--- src/rtl/logic_mux_pipe_if.sv ---
// logic_mux_pipe_if: operand/result handshake bundle for logic_mux_pipe
interface logic_mux_pipe_if #(
  parameter int WIDTH = 8,
  parameter int CNT_W = 8
);
  logic             in_valid;
  logic             in_ready;
  logic [WIDTH-1:0] a;
  logic [WIDTH-1:0] b;
  logic [2:0]       op;
  logic             acc_sel;
  logic             out_valid;
  logic             out_ready;
  logic [WIDTH-1:0] result;
  logic             zero;
  logic [CNT_W-1:0] op_count;
  modport master (
    output in_valid, a, b, op, acc_sel, out_ready,
    input  in_ready, out_valid, result, zero, op_count
  );
  modport slave (
    input  in_valid, a, b, op, acc_sel, out_ready,
    output in_ready, out_valid, result, zero, op_count
  );
endinterface

--- src/rtl/logic_mux_pipe.sv ---
// logic_mux_pipe: two-stage valid/ready bitwise function unit with accumulator feedback
module logic_mux_pipe #(
  parameter int WIDTH = 8,
  parameter int CNT_W = 8
) (
  input logic            clk,
  input logic            rst_n,
  logic_mux_pipe_if.slave bus
);
  logic             s1_valid, s1_acc, s1_adv, out_valid, zero;
  logic [WIDTH-1:0] s1_a, s1_b, acc, opa, f, result;
  logic [2:0]       s1_op;
  logic [CNT_W-1:0] op_count;
  assign s1_adv       = s1_valid && (!out_valid || bus.out_ready);
  assign bus.in_ready = !s1_valid || s1_adv;
  assign bus.out_valid = out_valid;
  assign bus.result   = result;
  assign bus.zero     = zero;
  assign bus.op_count = op_count;
  always_comb begin
    opa = s1_acc ? acc : s1_a;
    case (s1_op)
      3'b000:  f = opa & s1_b;
      3'b001:  f = opa | s1_b;
      3'b010:  f = ~(opa & s1_b);
      3'b011:  f = ~(opa | s1_b);
      3'b100:  f = opa ^ s1_b;
      3'b101:  f = ~(opa ^ s1_b);
      3'b110:  f = ~opa;
      default: f = s1_b;
    endcase
  end
  always_ff @(posedge clk) begin
    if (bus.in_valid && bus.in_ready) begin
      s1_a   <= bus.a;
      s1_b   <= bus.b;
      s1_op  <= bus.op;
      s1_acc <= bus.acc_sel;
    end
  end
  // acc tracks f at every stage-1 to stage-2 transfer so acc_sel ops chain back-to-back
  always_ff @(posedge clk) begin
    if (!rst_n) begin
      s1_valid  <= 1'b0;
      out_valid <= 1'b0;
      result    <= '0;
      zero      <= 1'b1;
      acc       <= '0;
      op_count  <= '0;
    end else begin
      if (bus.in_valid && bus.in_ready) s1_valid <= 1'b1;
      else if (s1_adv) s1_valid <= 1'b0;
      if (s1_adv) begin
        result    <= f;
        zero      <= (f == '0);
        acc       <= f;
        out_valid <= 1'b1;
      end else if (out_valid && bus.out_ready) out_valid <= 1'b0;
      if (out_valid && bus.out_ready) op_count <= op_count + CNT_W'(1);
    end
  end
endmodule

--- src/flat_wrapper.sv ---
// flat-port wrapper written by rule: the top's interface ports become plain ports
module logic_mux_pipe_flat 
#(
  parameter int WIDTH = 8,
  parameter int CNT_W = 8
)
  (clk, rst_n, bus_in_valid, bus_a, bus_b, bus_op, bus_acc_sel, bus_out_ready, bus_in_ready, bus_out_valid, bus_result, bus_zero, bus_op_count);
  logic_mux_pipe_if #(.WIDTH(WIDTH), .CNT_W(CNT_W)) bus_i ();
  input logic clk;
  input logic rst_n;
  input wire logic [$bits(bus_i.in_valid)-1:0] bus_in_valid;
  input wire logic [$bits(bus_i.a)-1:0] bus_a;
  input wire logic [$bits(bus_i.b)-1:0] bus_b;
  input wire logic [$bits(bus_i.op)-1:0] bus_op;
  input wire logic [$bits(bus_i.acc_sel)-1:0] bus_acc_sel;
  input wire logic [$bits(bus_i.out_ready)-1:0] bus_out_ready;
  output wire logic [$bits(bus_i.in_ready)-1:0] bus_in_ready;
  output wire logic [$bits(bus_i.out_valid)-1:0] bus_out_valid;
  output wire logic [$bits(bus_i.result)-1:0] bus_result;
  output wire logic [$bits(bus_i.zero)-1:0] bus_zero;
  output wire logic [$bits(bus_i.op_count)-1:0] bus_op_count;
  assign bus_i.in_valid = bus_in_valid;
  assign bus_i.a = bus_a;
  assign bus_i.b = bus_b;
  assign bus_i.op = bus_op;
  assign bus_i.acc_sel = bus_acc_sel;
  assign bus_i.out_ready = bus_out_ready;
  assign bus_in_ready = bus_i.in_ready;
  assign bus_out_valid = bus_i.out_valid;
  assign bus_result = bus_i.result;
  assign bus_zero = bus_i.zero;
  assign bus_op_count = bus_i.op_count;
  logic_mux_pipe #(.WIDTH(WIDTH), .CNT_W(CNT_W)) u_core (.clk(clk), .rst_n(rst_n), .bus(bus_i));
endmodule
--- config.mk ---
export PLATFORM = asap7
export DESIGN_NAME = logic_mux_pipe_flat
export DESIGN_NICKNAME = d
export VERILOG_FILES = /design/src/rtl/logic_mux_pipe_if.sv /design/src/rtl/logic_mux_pipe.sv /design/src/flat_wrapper.sv
export SDC_FILE = /design/constraint.sdc
export NUM_CORES = 1
export LEC_CHECK = 0
export ABC_AREA = 1
export BUFFER_PORTS_ARGS = -buffer_cell BUFx2_ASAP7_75t_R
export CAP_MARGIN = 25
export CORE_UTILIZATION = 40
export CORNER = TC
export CTS_CLUSTER_DIAMETER = 8
export DETAILED_ROUTE_END_ITERATION = 12
export PLACE_DENSITY = 0.7
export SKIP_LAST_GASP = 1
export SLEW_MARGIN = 5
export SYNTH_ARGS = -nofsm -noshare
export SYNTH_HDL_FRONTEND = slang
export SYNTH_SLANG_ARGS = --single-unit
--- constraint.sdc ---
# times in ps, capacitances in fF
create_clock -name clk -period 370 [get_ports clk]
set_input_delay 0 -clock clk [delete_from_list [all_inputs] [get_ports clk]]
set_output_delay 0 -clock clk [all_outputs]
set_load 2 [all_outputs]
==> impl_metrics.toml, run 1 <==
[run_status]
status = "finished clean"

[floorplanning]
die_h_um = 12.19
area_of_the_placeable_core_sq_um = 101.4
pin_count = 43
initial_utilization = 0.4093
row_count = 37
design.die.area_sq_um = 148.5
chipWidth_um = 12.19

[cells_and_area]
antenna_cells = 0
most_common_library_cell_in_the_layout_ignoring_fill_and_taps = "BUFx2"
flow.area_growth_from_synthesis_pct = 22.59
design.final.nets = 493
drive_gt1_frac = 0.3376
most-common-layout-cells = "BUFx2, NOR2x1, NAND2x1"
finalNonFillerCells = 542

[logic_synthesis]
syn-num-nets = 387
top_area_cells_in_the_synthesized_netlist = "DFFHQNx1, NOR2x1, NAND2x1"
postSynth.topFlopCell = "DFFHQNx1"
ys_types = 26
async_flop_share = 0
postSynthCellCount = 363
ys_seq_area_frac = 0.2740
yosysTopAreaCell = "DFFHQNx1"
syn_avg_cell_area_sq_um = 0.1143
synth_warnings = 1
ys_seq_elements = 39
synth_top_area_frac = 0.2740
synthesis.area_sq_um = 41.51

[power]
power.switching_uw = 133.5
p_int_uw = 209.7
max-vdd-ir-drop_mv = 1.730
combPwrFrac = 0.401
total_power_uw = 343.3
pwr-share-clk = 0.165
seq_power_share = 0.435
sw_frac_of_total = 0.3890
static-leakage-power_nw = 40.57
p_per_area_mw_per_mm2 = 6746

[timing]
worstMarginPinSlew_ps = 107.8
final.setup_skew_ps = 4.943
timing.max_slew.rel_slack = 0.6633
period_needed_ps = 300.9
fin_tns_setup_ps = 0
hold_viol = 0
final_period_util = 0.8132
maxClockFrequency_mhz = 3324
finalSetupViolations = 0
timing.final.max_slew_violations = 0
grt_setup_unrepaired = "no"

[global_routing]
grt_use_total = 0.07096
grt_overflow_total = 0
grt_first_pass_wirelength_mm = 1.396
vias_in_the_first_global_route = 3202
grt_start_max_net_pins = 30

[clocking]
cts_tree = "done"
cts_root_buf = "BUFx2"
cts.reportedPaths.clkPinSlew_ps = 34
max-clock-path-buffers = 2
post-cts-setup-buffer-count = 0
clock_latency_on_the_worst_skew_pair_ps = 54
tritoncts.num_buffers = 5
post_cts_resized = 0
hold_buffers = 67
htreeDepth = 2
clock-sinks = 39

[routing]
m2Wirelength_um = 329
final_antenna_net_count = 0
top_signal_layer_used = "M5"
drt-vias-per-instance = 5.832
dr.first_iter.drc_count = 29
detail_route.first_pass.iterations = 3
num_vias = 3161
wl_per_cell_um = 1.528
wirelength_um = 828
m4_wl_um = 40
drc = 0
m3_length_um = 427

[setup_path]
r2r-start = "u_core.s1_op[1]"
r2r_slack_ps = 69
crit_path_frequent_cell = "NAND2x1"
crit_path_max_incr_delay_ps = 93
critPathCapture = "u_core.bus.zero"
critical_path.max_fanout = 8
critical_path.reg2reg.endpoint = "u_core.bus.zero"
cp_slowest_cell = "DFFHQNx1"
startpoint_type = "flop"
cp_data_required_time_ps = 425
worst_setup_path_startpoint = "u_core.s1_op[1]"
cp.arrival_ps = 356
worst-r2r-cell-count = 8
endpoint_kind_of_the_worst_setup_timing_path = "flop"
classification_of_the_worst_setup_path = "reg -> reg"
path_cells = "INVx1 -> OR3x1 -> AOI21x1 -> NOR3x1 -> NAND2x1 -> NOR2x1 -> NAND2x1 -> OAI21x1"

[job]
cap_viol_max_count = 0

[worst_hold_path]
worstHoldPathType = "in -> reg"

[placement]
dpl.hpwl_um = 601.1
dpl.cell_count = 469
routabilityCongestion = 0.5753
numPortBuffers = 42
per-layer routing:
| metal | vias up | global-route usage |
|---|---|---|
| M1 | 1363 | - |
| M2 | 1664 | 0.1544 |
| M3 | 101 | 0.1535 |
| M4 | 33 | 0.01310 |
| M5 | 0 | 0.02156 |
| M6 | 0 | 0 |
| M7 | - | 0 |
critical path, delay by kind of cell, from the launching register on:
kind	cells	cell delay, ps
AOI/OAI and AO/OA	2	41
buffers and inverters	1	26
DFF	1	93
and+or+nand+nor	5	141
worst min-delay path by stage:
stage / from / to / slack [ps] / cells past startpoint
finish: bus_out_ready / u_core.bus.op_count[0] / 2 / 4
global route: bus_out_ready / u_core.bus.op_count[0] / 2 / 4
CTS: bus_out_ready / u_core.bus.op_count[0] / 1 / 4
detailed placement: bus_a[3] / u_core.s1_a[3] / 25 / 2
global placement: bus_a[3] / u_core.s1_a[3] / 25 / 2
floorplan: bus_op[1] / u_core.s1_op[1] / 8 / 1
power groups by stage:
stage	clock network (mW)	registers, mW	logic, mW
final	0.0565	0.149	0.138
after CTS	0.0567	0.149	0.138
after global routing	0.0605	0.150	0.145
after global placement	0	0.154	0.122
after floorplan	0	0.151	0.112
after detailed placement	0	0.154	0.123
logic make-up (layout without fill, tap and decap cells):
logic type             count (synthesis)  in the layout  share of synthesized area
AOI/OAI and AO/OA                     94             94                     0.2427
buffers and inverters                 66            171                    0.09659
and+or+nand+nor                      164            164                     0.3867
DFF                                   39             39                     0.2740
final cells by class:
class	instances	area (sq um)
inverter	52	2.435
tap	74	2.158
sequential	39	11.37
timing repair buffer	113	8.354
fill	563	50.53
clock buffer	6	0.4374
multi-input combinational	258	26.13
synth_stat cells (all sizes together) (9+ instances only):
cell type,number
NOR2,64
NAND2,53
INV,52
DFFHQN,39
AOI21,37
AO21,22
AND3,18
OAI21,18
OA21,17
BUF,14
AND2,9
NAND3,9
flip-flops by register name, summed over array words and instances, names as in the netlist:
name	flops
u_core.s1_a	8
u_core.s1_b	8
u_core.s1_valid	1
u_core.bus.op_count	8
u_core.s1_op	3
u_core.bus.out_valid	1
u_core.s1_acc	1
u_core.bus.zero	1
u_core.acc	8
per-stage QoR:
stage	util	setup slack, ps	area (sq um)	hold WS (ps)
final	0.5017	69.12	50.88	1.886
after global routing	0.5017	56.15	50.88	1.786
after CTS	0.5017	71.26	50.88	1.470
after detailed placement	0.4493	72.97	45.56	25.13
after global placement	0.4493	74.17	45.56	24.87
after floorplan	-	100.9	41.51	8.199
(Power assumes the default switching activity.)
==> run 2: changes to the inputs <==
--- a/config.mk
+++ b/config.mk
@@ -12,7 +12,7 @@
 export CORNER = TC
 export CTS_CLUSTER_DIAMETER = 8
 export DETAILED_ROUTE_END_ITERATION = 12
-export PLACE_DENSITY = 0.7
+export PLACE_DENSITY = 0.72
 export SKIP_LAST_GASP = 1
 export SLEW_MARGIN = 5
 export SYNTH_ARGS = -nofsm -noshare
==> constraint.sdc (replaced) <==
# times in ps, capacitances in fF
create_clock -name clk -period 240 [get_ports clk]
set_input_delay 0 -clock clk [delete_from_list [all_inputs] [get_ports clk]]
set_output_delay 0 -clock clk [all_outputs]
set_load 2 [all_outputs]
==> impl_metrics.toml, run 2 (synthesis gave the netlist of run 1 again) <==
[floorplanning]
chipWidth_um = 12.19
row_count = 37
design.die.area_sq_um = 148.5
area_of_the_placeable_core_sq_um = 101.4
pin_count = 43
die_h_um = 12.19
initial_utilization = 0.4093

[clocking]
tritoncts.num_buffers = 5
cts_tree = "done"
max-clock-path-buffers = 2
cts_root_buf = "BUFx2"
cts.reportedPaths.clkPinSlew_ps = 38
clock_latency_on_the_worst_skew_pair_ps = 56
htreeDepth = 2
clock-sinks = 39

[placement]
place_area_sq_um = 49.69
routabilityCongestion = 0.5383
dpl.hpwl_um = 671.5
numPortBuffers = 42
dpl_worst_slack_ps = -34.32

[worst_hold_path]
worstHoldPathType = "in -> reg"

[timing]
hold_viol = 0
worstMarginPinSlew_ps = 76.51
finalHoldWorstSlack_ps = 1.417
final_period_util = 1.127
maxClockFrequency_mhz = 3698
grt_setup_unrepaired = "yes"
timing.max_slew.rel_slack = 0.7609
timing.final.max_slew_violations = 0
finalSetupViolations = 10
timing.final.ws_setup_ps = -30.43
final.setup_skew_ps = 6.323
period_needed_ps = 270.4

[job]
cap_viol_max_count = 0

[power]
combPwrFrac = 0.418
sw_frac_of_total = 0.3581
seq_power_share = 0.354
power.switching_uw = 226.0
total_power_uw = 631.2
max-vdd-ir-drop_mv = 3.001
p_int_uw = 405.1
static-leakage-power_nw = 52.01
pwr-share-clk = 0.228
p_per_area_mw_per_mm2 = 10850

[routing]
wirelength_um = 940
m3_length_um = 510
m2Wirelength_um = 336
drt-vias-per-instance = 5.897
m4_wl_um = 62
num_vias = 3503
wl_per_cell_um = 1.582
final_antenna_net_count = 0
detail_route.first_pass.iterations = 4
drc = 0
dr.first_iter.drc_count = 58

[setup_path]
startpoint_type = "flop"
critical_path.max_fanout = 8
classification_of_the_worst_setup_path = "reg -> reg"
cp.arrival_ps = 324
path_cells = "BUFx3 -> BUFx12f -> NAND2x2 -> AOI21x1 -> INVx1 -> AND3x1 -> NOR2x1 -> NAND2x1 -> NOR2x1 -> NAND2x1 -> OAI21x1"
endpoint_kind_of_the_worst_setup_timing_path = "flop"
crit_path_max_incr_delay_ps = 69
cp_data_required_time_ps = 293
cp_slowest_cell = "DFFHQNx2"

[global_routing]
grt_start_max_net_pins = 20
grt_first_pass_wirelength_mm = 1.545
vias_in_the_first_global_route = 3522
grt_overflow_total = 0
grt_use_total = 0.07985

[run_status]
status = "finished, violations left"
failing_checks = "negative setup slack"

[cells_and_area]
final_area_sq_um = 58.17
fin_util = 0.5736
antenna_cells = 0
design.final.nets = 543
flow.area_growth_from_synthesis_pct = 40.15
most_common_library_cell_in_the_layout_ignoring_fill_and_taps = "BUFx2"
most-common-layout-cells = "BUFx2, NOR2x1, NAND2x1"
drive_gt1_frac = 0.4404
## run 2: cell count changes in the layout (fill, tap and decap cells not counted), sizes merged
| cell | before | now |
|---|---|---|
| BUF | 119 | 170 |
| INV | 52 | 53 |
## run 2: timing repair
action | 4_1_cts | 5_1_grt
hold buffers | 67 | 0
gates cloned | 3 | 1
pin swaps | 19 | 12
hold endpoints to repair | 32 | 0
gates resized for setup | 12 | 18
endpoints found under the setup margin | 15 | 25
setup buffers | 5 | 2
## run 2: final timing paths
path / slack, ps / cells past startpoint / to / start
setup / recovery: -30 / 11 / u_core.bus.zero / u_core.s1_acc
hold / removal: 1 / 4 / u_core.bus.op_count[7] / rst_n
setup reg to reg: -30 / 11 / u_core.bus.zero / u_core.s1_acc
hold reg to reg: 60 / 1 / u_core.bus.op_count[7] / u_core.bus.op_count[7]
## run 2: cell type report
type                       count  area (sq um)
clock buffer                   8         1.035
fill                         510         43.24
inverter                      52         2.508
multi-input combinational    258         27.09
sequential                    39         11.39
tap                           74         2.158
timing repair buffer         162         13.89
timing repair inverter         1        0.1021
## run 2: power groups by stage
stage / combinational (mW) / clock, mW / sequential, mW
detailed placement: 0.225 / 0 / 0.231
finish: 0.264 / 0.144 / 0.223
floorplan: 0.174 / 0 / 0.233
CTS: 0.256 / 0.145 / 0.223
global route: 0.276 / 0.153 / 0.224
global placement: 0.222 / 0 / 0.231
## run 2: metrics by stage
step,std cells,setup TNS (ps)
2_1_floorplan,363,-211.0
3_3_place_gp,508,-198.8
3_5_place_dp,508,-231.3
4_1_cts,591,-175.1
5_1_grt,594,-306.8
6_report,594,-204.9
## run 2: worst max-delay path: cells and delay by family, from the launching register on
family                 cells  cell delay, ps
buffers and inverters      3              69
AND/OR/NAND/NOR            6             102
flip-flops                 1              69
AO/OA/AOI/OAI              2              27
## run 2: metal layers
metal / track usage / part of all wire
M5: 0.02239 / 0.033
M4: 0.01470 / 0.066
M2: 0.1613 / 0.36
M6: 0 / 0
M7: 0 / 0
M3: 0.1845 / 0.54
==> run 3: changes to the inputs <==
--- a/config.mk
+++ b/config.mk
@@ -10,9 +10,10 @@
 export CAP_MARGIN = 25
 export CORE_UTILIZATION = 40
 export CORNER = TC
-export CTS_CLUSTER_DIAMETER = 8
+export CTS_CLUSTER_DIAMETER = 50
+export CTS_CLUSTER_SIZE = 16
 export DETAILED_ROUTE_END_ITERATION = 12
-export PLACE_DENSITY = 0.72
+export PLACE_DENSITY = 0.7
 export SKIP_LAST_GASP = 1
 export SLEW_MARGIN = 5
 export SYNTH_ARGS = -nofsm -noshare
==> constraint.sdc (replaced) <==
# times in ps, capacitances in fF
create_clock -name clk -period 250 [get_ports clk]
set_input_delay 0 -clock clk [delete_from_list [all_inputs] [get_ports clk]]
set_output_delay 0 -clock clk [all_outputs]
set_load 2 [all_outputs]
==> impl_metrics.toml, run 3 (synthesis gave the netlist of run 1 again) <==
[clocking]
clock-sinks = 39
htreeDepth = 2
clock_latency_on_the_worst_skew_pair_ps = 56
cts_root_buf = "BUFx2"
tritoncts.num_buffers = 5
max-clock-path-buffers = 2
cts_tree = "done"
cts.reportedPaths.clkPinSlew_ps = 36

[setup_path]
critical_path.max_fanout = 7
cp.arrival_ps = 327
crit_path_max_incr_delay_ps = 69
classification_of_the_worst_setup_path = "reg -> reg"
path_cells = "BUFx6f -> BUFx12f -> NAND2x2 -> AOI21x1 -> INVx1 -> AND3x1 -> NOR2x1 -> NAND2x1 -> NOR2x1 -> NAND2x1 -> OAI21x1"
cp_data_required_time_ps = 303
worst_setup_path_startpoint = "u_core.s1_acc"
cp_slowest_cell = "DFFHQNx2"
endpoint_kind_of_the_worst_setup_timing_path = "flop"
startpoint_type = "flop"
r2r-start = "u_core.s1_acc"

[worst_hold_path]
min-delay-start = "rst_n"
worstHoldPathType = "in -> reg"

[timing]
timing.final.max_slew_violations = 0
timing.max_slew.rel_slack = 0.7660
finalSetupViolations = 9
period_needed_ps = 273.6
grt_setup_unrepaired = "yes"
final.setup_skew_ps = 5.912
final_period_util = 1.094
hold_viol = 0
timing.final.ws_setup_ps = -23.60
worstMarginPinSlew_ps = 74.87
finalHoldWorstSlack_ps = 2.393
maxClockFrequency_mhz = 3655

[floorplanning]
initial_utilization = 0.4093
pin_count = 43
design.die.area_sq_um = 148.5
row_count = 37
area_of_the_placeable_core_sq_um = 101.4
chipWidth_um = 12.19
die_h_um = 12.19

[job]
cap_viol_max_count = 0

[cells_and_area]
multi_input_comb_area_sq_um = 26.61
design.final.nets = 535
most_common_library_cell_in_the_layout_ignoring_fill_and_taps = "BUFx2"
num-fill-cells = 524
antenna_cells = 0
most-common-layout-cells = "BUFx2, NOR2x1, INVx1, NAND2x1, DFFHQNx1"
drive_gt1_frac = 0.4121
flow.area_growth_from_synthesis_pct = 35.20
ff_latch_area_sq_um = 11.39

[global_routing]
vias_in_the_first_global_route = 3385
grt_first_pass_wirelength_mm = 1.482
grt_use_total = 0.07546
grt_overflow_total = 0
grt_start_max_net_pins = 20

[routing]
wirelength_um = 874
num_vias = 3397
detail_route.first_pass.iterations = 3
drt-vias-per-instance = 5.797
wl_per_cell_um = 1.491
final_antenna_net_count = 0
dr.first_iter.drc_count = 36
drc = 0

[power]
p_per_area_mw_per_mm2 = 9964
max-vdd-ir-drop_mv = 2.983
total_power_uw = 559.2
static-leakage-power_nw = 48.98

[run_status]
status = "finished, violations left"
failing_checks = "negative setup slack"

[placement]
numPortBuffers = 42
routabilityCongestion = 0.5627
dpl.hpwl_um = 642.7
run 3: what timing repair did:
action	4_1_cts	5_1_grt
hold buffers	67	0
setup buffers	4	5
setup endpoints to repair	9	10
pin swaps	16	9
hold endpoints to repair	32	0
resized for setup	13	3
cloned	2	0
run 3: layout make-up:
type / instances / share of cell area
well taps: 74 / 0.03845
multi-input cells: 258 / 0.4741
flip-flops and latches: 39 / 0.2029
clock buffers: 8 / 0.01273
repair inverters: 1 / 0.001819
repair buffers: 154 / 0.2263
inverters: 52 / 0.04365
run 3: worst paths after layout:
check | cells after the start | end | slack, ps
worst min register to register | 1 | u_core.bus.op_count[7] | 60
worst max-delay path | 11 | u_core.bus.zero | -24
worst max register to register | 11 | u_core.bus.zero | -24
worst min-delay path | 4 | u_core.bus.op_count[7] | 2
run 3: through the flow:
| stage | utilization | cell area [sq um] | worst slack (ps) | TNS (ps) | std cells |
|---|---|---|---|---|---|
| 2_1_floorplan | - | 41.58 | -10.97 | -97.91 | 363 |
| 3_3_place_gp | 0.4813 | 48.81 | -19.86 | -120.2 | 500 |
| 3_5_place_dp | 0.4813 | 48.81 | -23.64 | -149.9 | 500 |
| 4_1_cts | 0.5473 | 55.51 | -18.67 | -83.71 | 581 |
| 5_1_grt | 0.5533 | 56.12 | -34.08 | -199.2 | 586 |
| 6_report | 0.5533 | 56.12 | -23.60 | -105.2 | 586 |
run 3: critical path: cells and delay by family (launching register included):
kind                   cells  cell delay (ps)
DFF                        1               69
and+or+nand+nor            6              107
buffers and inverters      3               68
AOI/OAI and AO/OA          2               24
run 3: where the power goes:
part / switching (mW) / leakage [nW] / internal, mW
Clock: 0.0604 / 0.784 / 0.0448
Sequential: 0.0144 / 8.88 / 0.199
Combinational: 0.132 / 39.3 / 0.108
run 3: per-layer routing:
layer | wire (um) | vias up | global-route usage | part of all wire
M7 | 0 | - | 0 | 0
M6 | 0 | 0 | 0 | 0
M5 | 28 | 0 | 0.02128 | 0.032
M4 | 49 | 38 | 0.01550 | 0.056
M3 | 466 | 120 | 0.1661 | 0.53
M2 | 329 | 1790 | 0.1608 | 0.38
M1 | - | 1449 | - | -
